### src/rtl/uart_reg_bridge.sv
`default_nettype none
// uart_reg_bridge: parses UART byte commands into register-bus reads/writes
// and queues the reply bytes (ACK, or cmd/addr echo plus read data) back out.
module uart_reg_bridge #(
  parameter int unsigned CLK_FREQUENCY = 100_000_000,
  parameter int unsigned BYTE_TIMEOUT  = CLK_FREQUENCY / 100,
  parameter int unsigned BUS_TIMEOUT   = 255,
  parameter logic [7:0]  ACK_BYTE      = 8'h06,
  parameter logic [31:0] ERR_DATA      = 32'hDEAD_BEEF
) (
  input  logic        clk_i,
  input  logic        reset_i,
  input  logic        rx_valid_i,
  input  logic [7:0]  rx_data_i,
  output logic        rx_rd_o,
  input  logic        tx_busy_i,
  output logic        tx_wr_o,
  output logic [7:0]  tx_data_o,
  output logic [7:0]  reg_addr_o,
  output logic [31:0] reg_wdata_o,
  output logic        reg_wr_o,
  output logic        reg_rd_o,
  input  logic [31:0] reg_rdata_i,
  input  logic        reg_rvalid_i,
  output logic        err_o
);

  localparam int unsigned BT_W = (BYTE_TIMEOUT > 1) ? $clog2(BYTE_TIMEOUT) : 1;
  localparam int unsigned WT_W = (BUS_TIMEOUT > 1) ? $clog2(BUS_TIMEOUT) : 1;

  typedef enum logic [2:0] {
    S_IDLE     = 3'd0,
    S_GET_ADDR = 3'd1,
    S_GET_DATA = 3'd2,
    S_BUS_WR   = 3'd3,
    S_RD_WAIT  = 3'd4,
    S_SEND     = 3'd5
  } state_t;

  state_t            state_q;
  logic              rx_rd_q;
  logic              rx_blind_q;
  logic              byte_vld_q;
  logic [7:0]        byte_q;
  logic [7:0]        cmd_q;
  logic [7:0]        addr_q;
  logic [23:0]       wsh_q;
  logic [1:0]        dcnt_q;
  logic [BT_W-1:0]   btmr_q;
  logic [WT_W-1:0]   wtmr_q;
  logic [47:0]       txq_q;
  logic [2:0]        txcnt_q;
  logic [1:0]        hold_q;
  logic              tx_wr_q;
  logic [7:0]        tx_data_q;
  logic [7:0]        reg_addr_q;
  logic [31:0]       reg_wdata_q;
  logic              reg_wr_q;
  logic              reg_rd_q;
  logic              err_q;
  logic              rx_rd_d;

  // Pop a byte only outside the two-cycle blind window after a pop; bytes
  // offered during BUS_WR wait one cycle and then fall under SEND discard.
  assign rx_rd_d = rx_valid_i && !rx_rd_q && !rx_blind_q && (state_q != S_BUS_WR);

  always_ff @(posedge clk_i) begin
    if (reset_i) begin
      state_q     <= S_IDLE;
      rx_rd_q     <= 1'b0;
      rx_blind_q  <= 1'b0;
      byte_vld_q  <= 1'b0;
      byte_q      <= '0;
      cmd_q       <= '0;
      addr_q      <= '0;
      wsh_q       <= '0;
      dcnt_q      <= '0;
      btmr_q      <= '0;
      wtmr_q      <= '0;
      txq_q       <= '0;
      txcnt_q     <= '0;
      hold_q      <= '0;
      tx_wr_q     <= 1'b0;
      tx_data_q   <= '0;
      reg_addr_q  <= '0;
      reg_wdata_q <= '0;
      reg_wr_q    <= 1'b0;
      reg_rd_q    <= 1'b0;
      err_q       <= 1'b0;
    end else begin
      rx_rd_q    <= rx_rd_d;
      rx_blind_q <= rx_rd_q;
      byte_vld_q <= rx_rd_d;
      if (rx_rd_d) byte_q <= rx_data_i;
      reg_wr_q <= 1'b0;
      reg_rd_q <= 1'b0;
      tx_wr_q  <= 1'b0;
      err_q    <= 1'b0;

      case (state_q)
        S_IDLE: begin
          btmr_q <= '0;
          if (byte_vld_q) begin
            cmd_q   <= byte_q;
            state_q <= S_GET_ADDR;
          end
        end

        S_GET_ADDR: begin
          if (byte_vld_q) begin
            addr_q <= byte_q;
            btmr_q <= '0;
            dcnt_q <= '0;
            if (cmd_q[7]) begin
              reg_addr_q <= byte_q;
              reg_rd_q   <= 1'b1;
              wtmr_q     <= '0;
              state_q    <= S_RD_WAIT;
            end else begin
              state_q <= S_GET_DATA;
            end
          end else if (btmr_q == BT_W'(BYTE_TIMEOUT - 1)) begin
            err_q   <= 1'b1;
            state_q <= S_IDLE;
          end else begin
            btmr_q <= btmr_q + BT_W'(1);
          end
        end

        S_GET_DATA: begin
          if (byte_vld_q) begin
            btmr_q <= '0;
            dcnt_q <= dcnt_q + 2'd1;
            wsh_q  <= {byte_q, wsh_q[23:8]};
            // Address and data are committed only with the strobe, so an
            // abandoned write leaves the bus outputs untouched.
            if (dcnt_q == 2'd3) begin
              reg_addr_q  <= addr_q;
              reg_wdata_q <= {byte_q, wsh_q};
              reg_wr_q    <= 1'b1;
              state_q     <= S_BUS_WR;
            end
          end else if (btmr_q == BT_W'(BYTE_TIMEOUT - 1)) begin
            err_q   <= 1'b1;
            state_q <= S_IDLE;
          end else begin
            btmr_q <= btmr_q + BT_W'(1);
          end
        end

        S_BUS_WR: begin
          txq_q   <= {40'h0, ACK_BYTE};
          txcnt_q <= 3'd1;
          hold_q  <= '0;
          state_q <= S_SEND;
        end

        S_RD_WAIT: begin
          if (reg_rvalid_i) begin
            txq_q   <= {reg_rdata_i, addr_q, cmd_q};
            txcnt_q <= 3'd6;
            hold_q  <= '0;
            state_q <= S_SEND;
          end else if (wtmr_q == WT_W'(BUS_TIMEOUT - 1)) begin
            txq_q   <= {ERR_DATA, addr_q, cmd_q};
            txcnt_q <= 3'd6;
            hold_q  <= '0;
            err_q   <= 1'b1;
            state_q <= S_SEND;
          end else begin
            wtmr_q <= wtmr_q + WT_W'(1);
          end
        end

        S_SEND: begin
          // The hold-off masks the lag before the transmitter raises busy.
          if (hold_q != 2'd0) begin
            hold_q <= hold_q - 2'd1;
          end else if (!tx_busy_i) begin
            tx_wr_q   <= 1'b1;
            tx_data_q <= txq_q[7:0];
            txq_q     <= {8'h00, txq_q[47:8]};
            txcnt_q   <= txcnt_q - 3'd1;
            hold_q    <= 2'd2;
            if (txcnt_q == 3'd1) state_q <= S_IDLE;
          end
        end

        default: state_q <= S_IDLE;
      endcase
    end
  end

  assign rx_rd_o     = rx_rd_q;
  assign tx_wr_o     = tx_wr_q;
  assign tx_data_o   = tx_data_q;
  assign reg_addr_o  = reg_addr_q;
  assign reg_wdata_o = reg_wdata_q;
  assign reg_wr_o    = reg_wr_q;
  assign reg_rd_o    = reg_rd_q;
  assign err_o       = err_q;

endmodule
`default_nettype wire

### config.mk
export PLATFORM = asap7
export DESIGN_NAME = uart_reg_bridge
export DESIGN_NICKNAME = d
export VERILOG_FILES = /design/src/rtl/uart_reg_bridge.sv
export SDC_FILE = /design/constraint.sdc
export NUM_CORES = 1
export LEC_CHECK = 0
export ABC_AREA = 1
export BUFFER_PORTS_ARGS = -buffer_cell BUFx2_ASAP7_75t_R
export CORE_MARGIN = 0.5
export CORE_UTILIZATION = 50
export CORNER = TC
export CTS_CLUSTER_DIAMETER = 25
export DETAILED_ROUTE_END_ITERATION = 16
export HOLD_SLACK_MARGIN = 2.0
export PLACE_DENSITY = 0.71
export SYNTH_ARGS = -nofsm -noshare
export SYNTH_HDL_FRONTEND = slang
export SYNTH_SLANG_ARGS = --single-unit
### constraint.sdc
# times in ps, capacitances in fF
create_clock -name clk_i -period 370 [get_ports clk_i]
set_input_delay 74 -clock clk_i [delete_from_list [all_inputs] [get_ports clk_i]]
set_output_delay 74 -clock clk_i [all_outputs]
set_load 2 [all_outputs]
==> flow_summary.ini, run 1 <==
[yosys]
synth_top_cell_by_area = DFFHQNx1
yosysTopAreaCellShare_pct = 38.9
synth_nets = 1173
ys_seq_area_share_pct = 38.9
avgSynthCellArea_um2 = 0.125
synth.cell_area_um2 = 141
ys_seq_elements = 188
yosysWarnings = 1
netlist_instances = 1128
async_reset_ff_share_pct = 0
synthFlopType = DFFHQNx1
yosysUniqueCellTypes = 34
synth_area_leaders = DFFHQNx1 39%, AOI21x1 10%, OAI21x1 7.3%

[critical_path]
setup.worst_path.end = txq_q[6]$_SDFFE_PP0P_
worst-path-stages = 7
cp_cell_sequence = NAND2x1, NOR2x2, BUFx6f, INVx1, OA22x2, OR3x1, AOI21x1
critPathLaunchType = flop
r2r_start = state_q[1]$_SDFFE_PP0P_
r2r_setup_slack_ps = 23
reg2reg_depth = 7
crit_family = buffers and inverters
cp-end-kind = flop
crit_type = reg -> reg
max_stage_delay_ps = 73
required_ps = 438
critPathLaunch = state_q[1]$_SDFFE_PP0P_
reg2reg_to = txq_q[6]$_SDFFE_PP0P_
cp.buffers_inverters = 2
crit_arrival_ps = 415
worstPathMaxFanout = 43
crit_slowest_cell = DFFHQNx1

[clock_tree]
clk_pin_slew_worst_paths_ps = 23
root_buffer = BUFx4
clock_latency_ps = 91
numClockSinks = 188
cts.hold.buffers_added = 0
cts_resized = 0
cts_buffers = 17
post-cts-setup-buffers = 0
cts_tree = built
clock_path_buffers = 2
cts-htree-levels = 4

[placement]
gp_congestion = 0.536
post-dp-hpwl_mm = 1.75
port-buffer-count = 97
detailed_place.area_um2 = 149

[grt]
grt_pass1_vias = 8789
grt.overflow.total = 0
grt_max_degree = 100
grt_pass1_wl_mm = 4.12
grt_use_total_pct = 9.80

[floorplanning]
chipWidth_um = 17.8
die_y_um = 17.8
start_util_pct = 50.4
rows = 62
coreArea_um2 = 280
io_pins = 98
die_area_um2 = 317

[timing]
setup_viol = 0
rsz0062_at_grt = no
fin_tns_setup_ps = 0
max_freq_ghz = 2.88
period_needed_ps = 347
finalHoldViolCount = 0
relSlewSlack_pct = 17.3
worst_pin_slew_ps = 265
fin_crit_sh_pct = 93.8
drv_slew = 0
clock_skew_ps = 9.77

[cells_and_area]
final_cell_mix = 188 x DFFHQNx1, 183 x INVx1, 125 x AOI21x1, 96 x BUFx2, 90 x OA21x2
drive_above_1_share_pct = 25.5
synthToLayoutAreaGrowth_pct = 10.4
antenna_cells = 0
nets = 1246
final_cell_area_um2 = 156
nFillCells = 1461
regArea_um2 = 54.8
final_common_cell = DFFHQNx1
multiInputGateArea_um2 = 72.5

[detailed_routing]
routed.top_layer = M5
drc = 0
drt_pass1_iterations = 4
dr_wl_m4_um = 152
wl_m3_mm = 1.23
wl_m2_mm = 1.06
routed_wirelength_mm = 2.48
vias_per_cell = 7.01
drt_iter0_markers = 202
ant_nets = 0
post_drt_wl_per_cell_um = 1.86
vias = 9374

[outcome]
status = finished clean

[power_and_ir_drop]
p_per_area_nw_per_um2 = 9860
vdd_drop_max_v = 0.00366
p_leak_nw = 144

[worst_hold_path]
min_path_type = in -> reg
holdPathStages = 4
min-delay-start = reg_rdata_i[24]

[job]
maxCapViolations = 0
==> stage by stage <==
stage	worst slack [ps]	power, mW	hold WS, ps	util (%)	cells
finish	23.1	1.53	19.9	55.6	1338
global route	13.8	1.58	14.8	55.6	1338
CTS	27.3	1.54	21.2	55.6	1338
detailed placement	34.8	1.05	52.7	53.2	1306
global placement	39.7	1.05	52.5	53.2	1306
floorplan	56.1	1.01	50.4	-	1128
==> tightest hold or removal path, stage by stage <==
cell	delay, ps
BUFx2	15
INVx1	9
OR3x1	18
AOI21x1	10
==> flip-flops by register name, summed over array words and instances (netlist names), 8 cells and up <==
signal       flops
reg_addr_o       8
cmd_q            8
reg_wdata_o     32
addr_q           8
wsh_q           24
byte_q           8
tx_data_o        8
btmr_q          20
txq_q           48
wtmr_q           8
==> power breakdown <==
group | internal, mW | switching, mW
logic | 0.125 | 0.237
registers | 0.646 | 0.0186
clock network | 0.234 | 0.274
total | 1.00 | 0.530
==> cell type report <==
class,count,share of cell area [%]
clock buffers,18,2.29
clock inverters,14,1.98
inverters,187,5.29
multi-input cells,683,46.5
flip-flops and latches,188,35.2
well taps,124,2.32
repair buffers,124,6.38
==> synthesized netlist by cell type (23+ instances only) <==
cell      number
NAND2x1       81
OA21x2        90
AO21x1        61
OR3x1         50
AOI21x1      125
NOR2x1        47
NAND3x1       25
INVx1        184
AND3x1        23
OAI21x1       88
BUFx2         57
DFFHQNx1     188
==> how the worst min path moves through the flow <==
stage	endpoint	slack [ps]
detailed placement	reg_wdata_o[6]$_SDFFE_PP0P_	53
global route	txq_q[45]$_SDFFE_PP0P_	15
CTS	txq_q[45]$_SDFFE_PP0P_	21
floorplan	reg_wdata_o[0]$_SDFFE_PP0P_	50
finish	txq_q[40]$_SDFFE_PP0P_	20
global placement	reg_wdata_o[0]$_SDFFE_PP0P_	53
==> kinds of logic (layout without fill, tap and decap cells) <==
| logic type | count (synthesis) | after routing | share of synthesized area [%] |
|---|---|---|---|
| simple gates | 260 | 260 | 17.8 |
| compound gates | 415 | 415 | 32.6 |
| flops | 188 | 188 | 38.9 |
| buf+inv | 257 | 343 | 9.80 |
| xor+xnor | 8 | 8 | 0.909 |
==> per-layer routing <==
layer | global-route usage [%] | vias to the layer above
M1 | - | 3868
M2 | 24.1 | 5068
M3 | 19.7 | 374
M4 | 2.15 | 64
M5 | 1.86 | 0
M6 | 0 | 0
M7 | 0 | -
Power figures use the tool's default switching activity.
==> run 2, diff against run 1 <==
--- a/config.mk
+++ b/config.mk
@@ -12,6 +12,7 @@
 export CORNER = TC
 export CTS_CLUSTER_DIAMETER = 25
 export DETAILED_ROUTE_END_ITERATION = 16
+export GPL_TIMING_DRIVEN = 0
 export HOLD_SLACK_MARGIN = 2.0
 export PLACE_DENSITY = 0.71
 export SYNTH_ARGS = -nofsm -noshare
==> run 2 against run 1 <==
  * Combinational power increased by 5.8%
  * Final cell count increased by 3.1%
  * Wire length increased by 9.4%
  * Sequential cell count unchanged
  * Global-route usage increased by 0.83 points
  * Utilization increased by 1.1 points
  * Via count increased by 4.2%
  * Sequential share of layout area decreased by 0.70 points
  * Fmax decreased by 1.3%
  * Setup slack got worse by 4.4 ps
  * Clock power increased by 6.9%
  * Sequential power about the same
==> flow_summary.ini, run 2 (synthesis gave the netlist of run 1 again) <==
[outcome]
status = finished clean

[critical_path]
crit_type = reg -> reg
r2r_setup_slack_ps = 19
worst-path-stages = 9
worstPathMaxFanout = 10
reg2reg_depth = 9
required_ps = 439
crit_family = simple AND/OR/NAND/NOR gates
r2r_start = state_q[1]$_SDFFE_PP0P_
crit_arrival_ps = 421
setup.worst_path.end = hold_q[1]$_SDFFE_PP0P_
critPathLaunch = state_q[1]$_SDFFE_PP0P_
reg2reg_to = hold_q[1]$_SDFFE_PP0P_
cp.buffers_inverters = 2
critPathLaunchType = flop
crit_slowest_cell = DFFHQNx1
cp_cell_sequence = NAND2x1, NOR2x2, AND2x2, OAI21x1, NAND2x2, BUFx6f, BUFx4f, OAI21x1, AOI21x1
cp-end-kind = flop
crit_top_cell = OAI21x1
max_stage_delay_ps = 73

[timing]
clock_skew_ps = 7.10
fin_crit_sh_pct = 95.0
max_freq_ghz = 2.85
drv_slew = 0
finalHoldViolCount = 0
relSlewSlack_pct = 67.1
period_needed_ps = 351
rsz0062_at_grt = no
fin_tns_setup_ps = 0
setup_viol = 0
worst_pin_slew_ps = 105
worst_slack_ps = 18.7

[cells_and_area]
antenna_cells = 0
final_common_cell = DFFHQNx1
stdcell_count = 1380
synthToLayoutAreaGrowth_pct = 12.6
utilization_pct = 56.7
largest_reg_flops = 48
drive_above_1_share_pct = 27.9
nets = 1288
final_cell_mix = 188 x DFFHQNx1, 184 x INVx1, 153 x BUFx2, 125 x AOI21x1, 90 x OA21x2
largest-register = txq_q

[clock_tree]
cts_resized = 0
cts_buffers = 17
cts-htree-levels = 4
clock_latency_ps = 88
cts_tree = built
post-cts-setup-buffers = 0
root_buffer = BUFx4
clk_pin_slew_worst_paths_ps = 20
cts.hold.buffers_added = 0
clock_path_buffers = 2
numClockSinks = 188

[power_and_ir_drop]
vdd_drop_max_v = 0.00372
p_leak_nw = 148
p_per_area_nw_per_um2 = 10000
fin_total_pwr_mw = 1.59

[floorplanning]
die_y_um = 17.8
chipWidth_um = 17.8
coreArea_um2 = 280
die_area_um2 = 317
rows = 62
io_pins = 98
start_util_pct = 50.4

[detailed_routing]
post_drt_wl_per_cell_um = 1.97
ant_nets = 0
drt_pass1_iterations = 3
vias_per_cell = 7.08
drc = 0
drt_iter0_markers = 182
routed_wirelength_mm = 2.72
vias = 9767

[placement]
port-buffer-count = 96
gp_congestion = 0.555
dp_slack_ps = -5.72
post-dp-hpwl_mm = 2.08
dp_cells = 1348

[grt]
grt_pass1_wl_mm = 4.37
grt.overflow.total = 0
grt_use_total_pct = 10.6
grt_max_degree = 19
grt_pass1_vias = 8971

[worst_hold_path]
min_path_type = in -> reg

[job]
maxCapViolations = 0
run 2: through the flow:
step / hold slack [ps] / instance area (um2)
final: 19.0 / 159
after global routing: 14.4 / 159
after global placement: 51.9 / 152
after floorplan: 50.4 / 141
after detailed placement: 52.4 / 152
after CTS: 16.1 / 159
run 2: how the worst min path moves through the flow:
stage	end	slack (ps)	start	cells past startpoint
global route	txq_q[40]$_SDFFE_PP0P_	14	reg_rdata_i[24]	4
global placement	wsh_q[9]$_SDFFE_PP0P_	52	wsh_q[17]$_SDFFE_PP0P_	1
CTS	txq_q[45]$_SDFFE_PP0P_	16	reg_rdata_i[29]	4
floorplan	reg_wdata_o[0]$_SDFFE_PP0P_	50	wsh_q[0]$_SDFFE_PP0P_	1
detailed placement	wsh_q[9]$_SDFFE_PP0P_	52	wsh_q[17]$_SDFFE_PP0P_	1
finish	txq_q[45]$_SDFFE_PP0P_	19	reg_rdata_i[29]	4
run 2: area by class of cell:
class	count	area, um2
tap	124	3.62
multi-input combinational	683	72.5
timing repair buffer	96	7.00
sequential	188	54.8
clock buffer	22	4.77
fill	1542	121
buffer	70	5.60
clock inverter	10	2.39
inverter	187	8.22
run 2: report_power, final:
group | switching [mW] | leakage [nW] | internal (mW)
registers | 0.0181 | 41.3 | 0.647
logic | 0.249 | 98.0 | 0.134
clock network | 0.252 | 8.80 | 0.291
total | 0.519 | 148 | 1.07
run 2: metal layers:
metal / up-vias / track usage, % / wire length, um
M4: 72 / 2.28 / 176
M7: - / 0 / 0
M6: 0 / 0 / 0
M1: 3952 / - / -
M5: 0 / 1.92 / 42
M3: 420 / 20.9 / 1310
M2: 5323 / 26.7 / 1180
run 2: worst min-delay path: stages:
cell and delay [ps]:
BUFx2 15, INVx1 6, OR3x1 16, AOI21x1 10
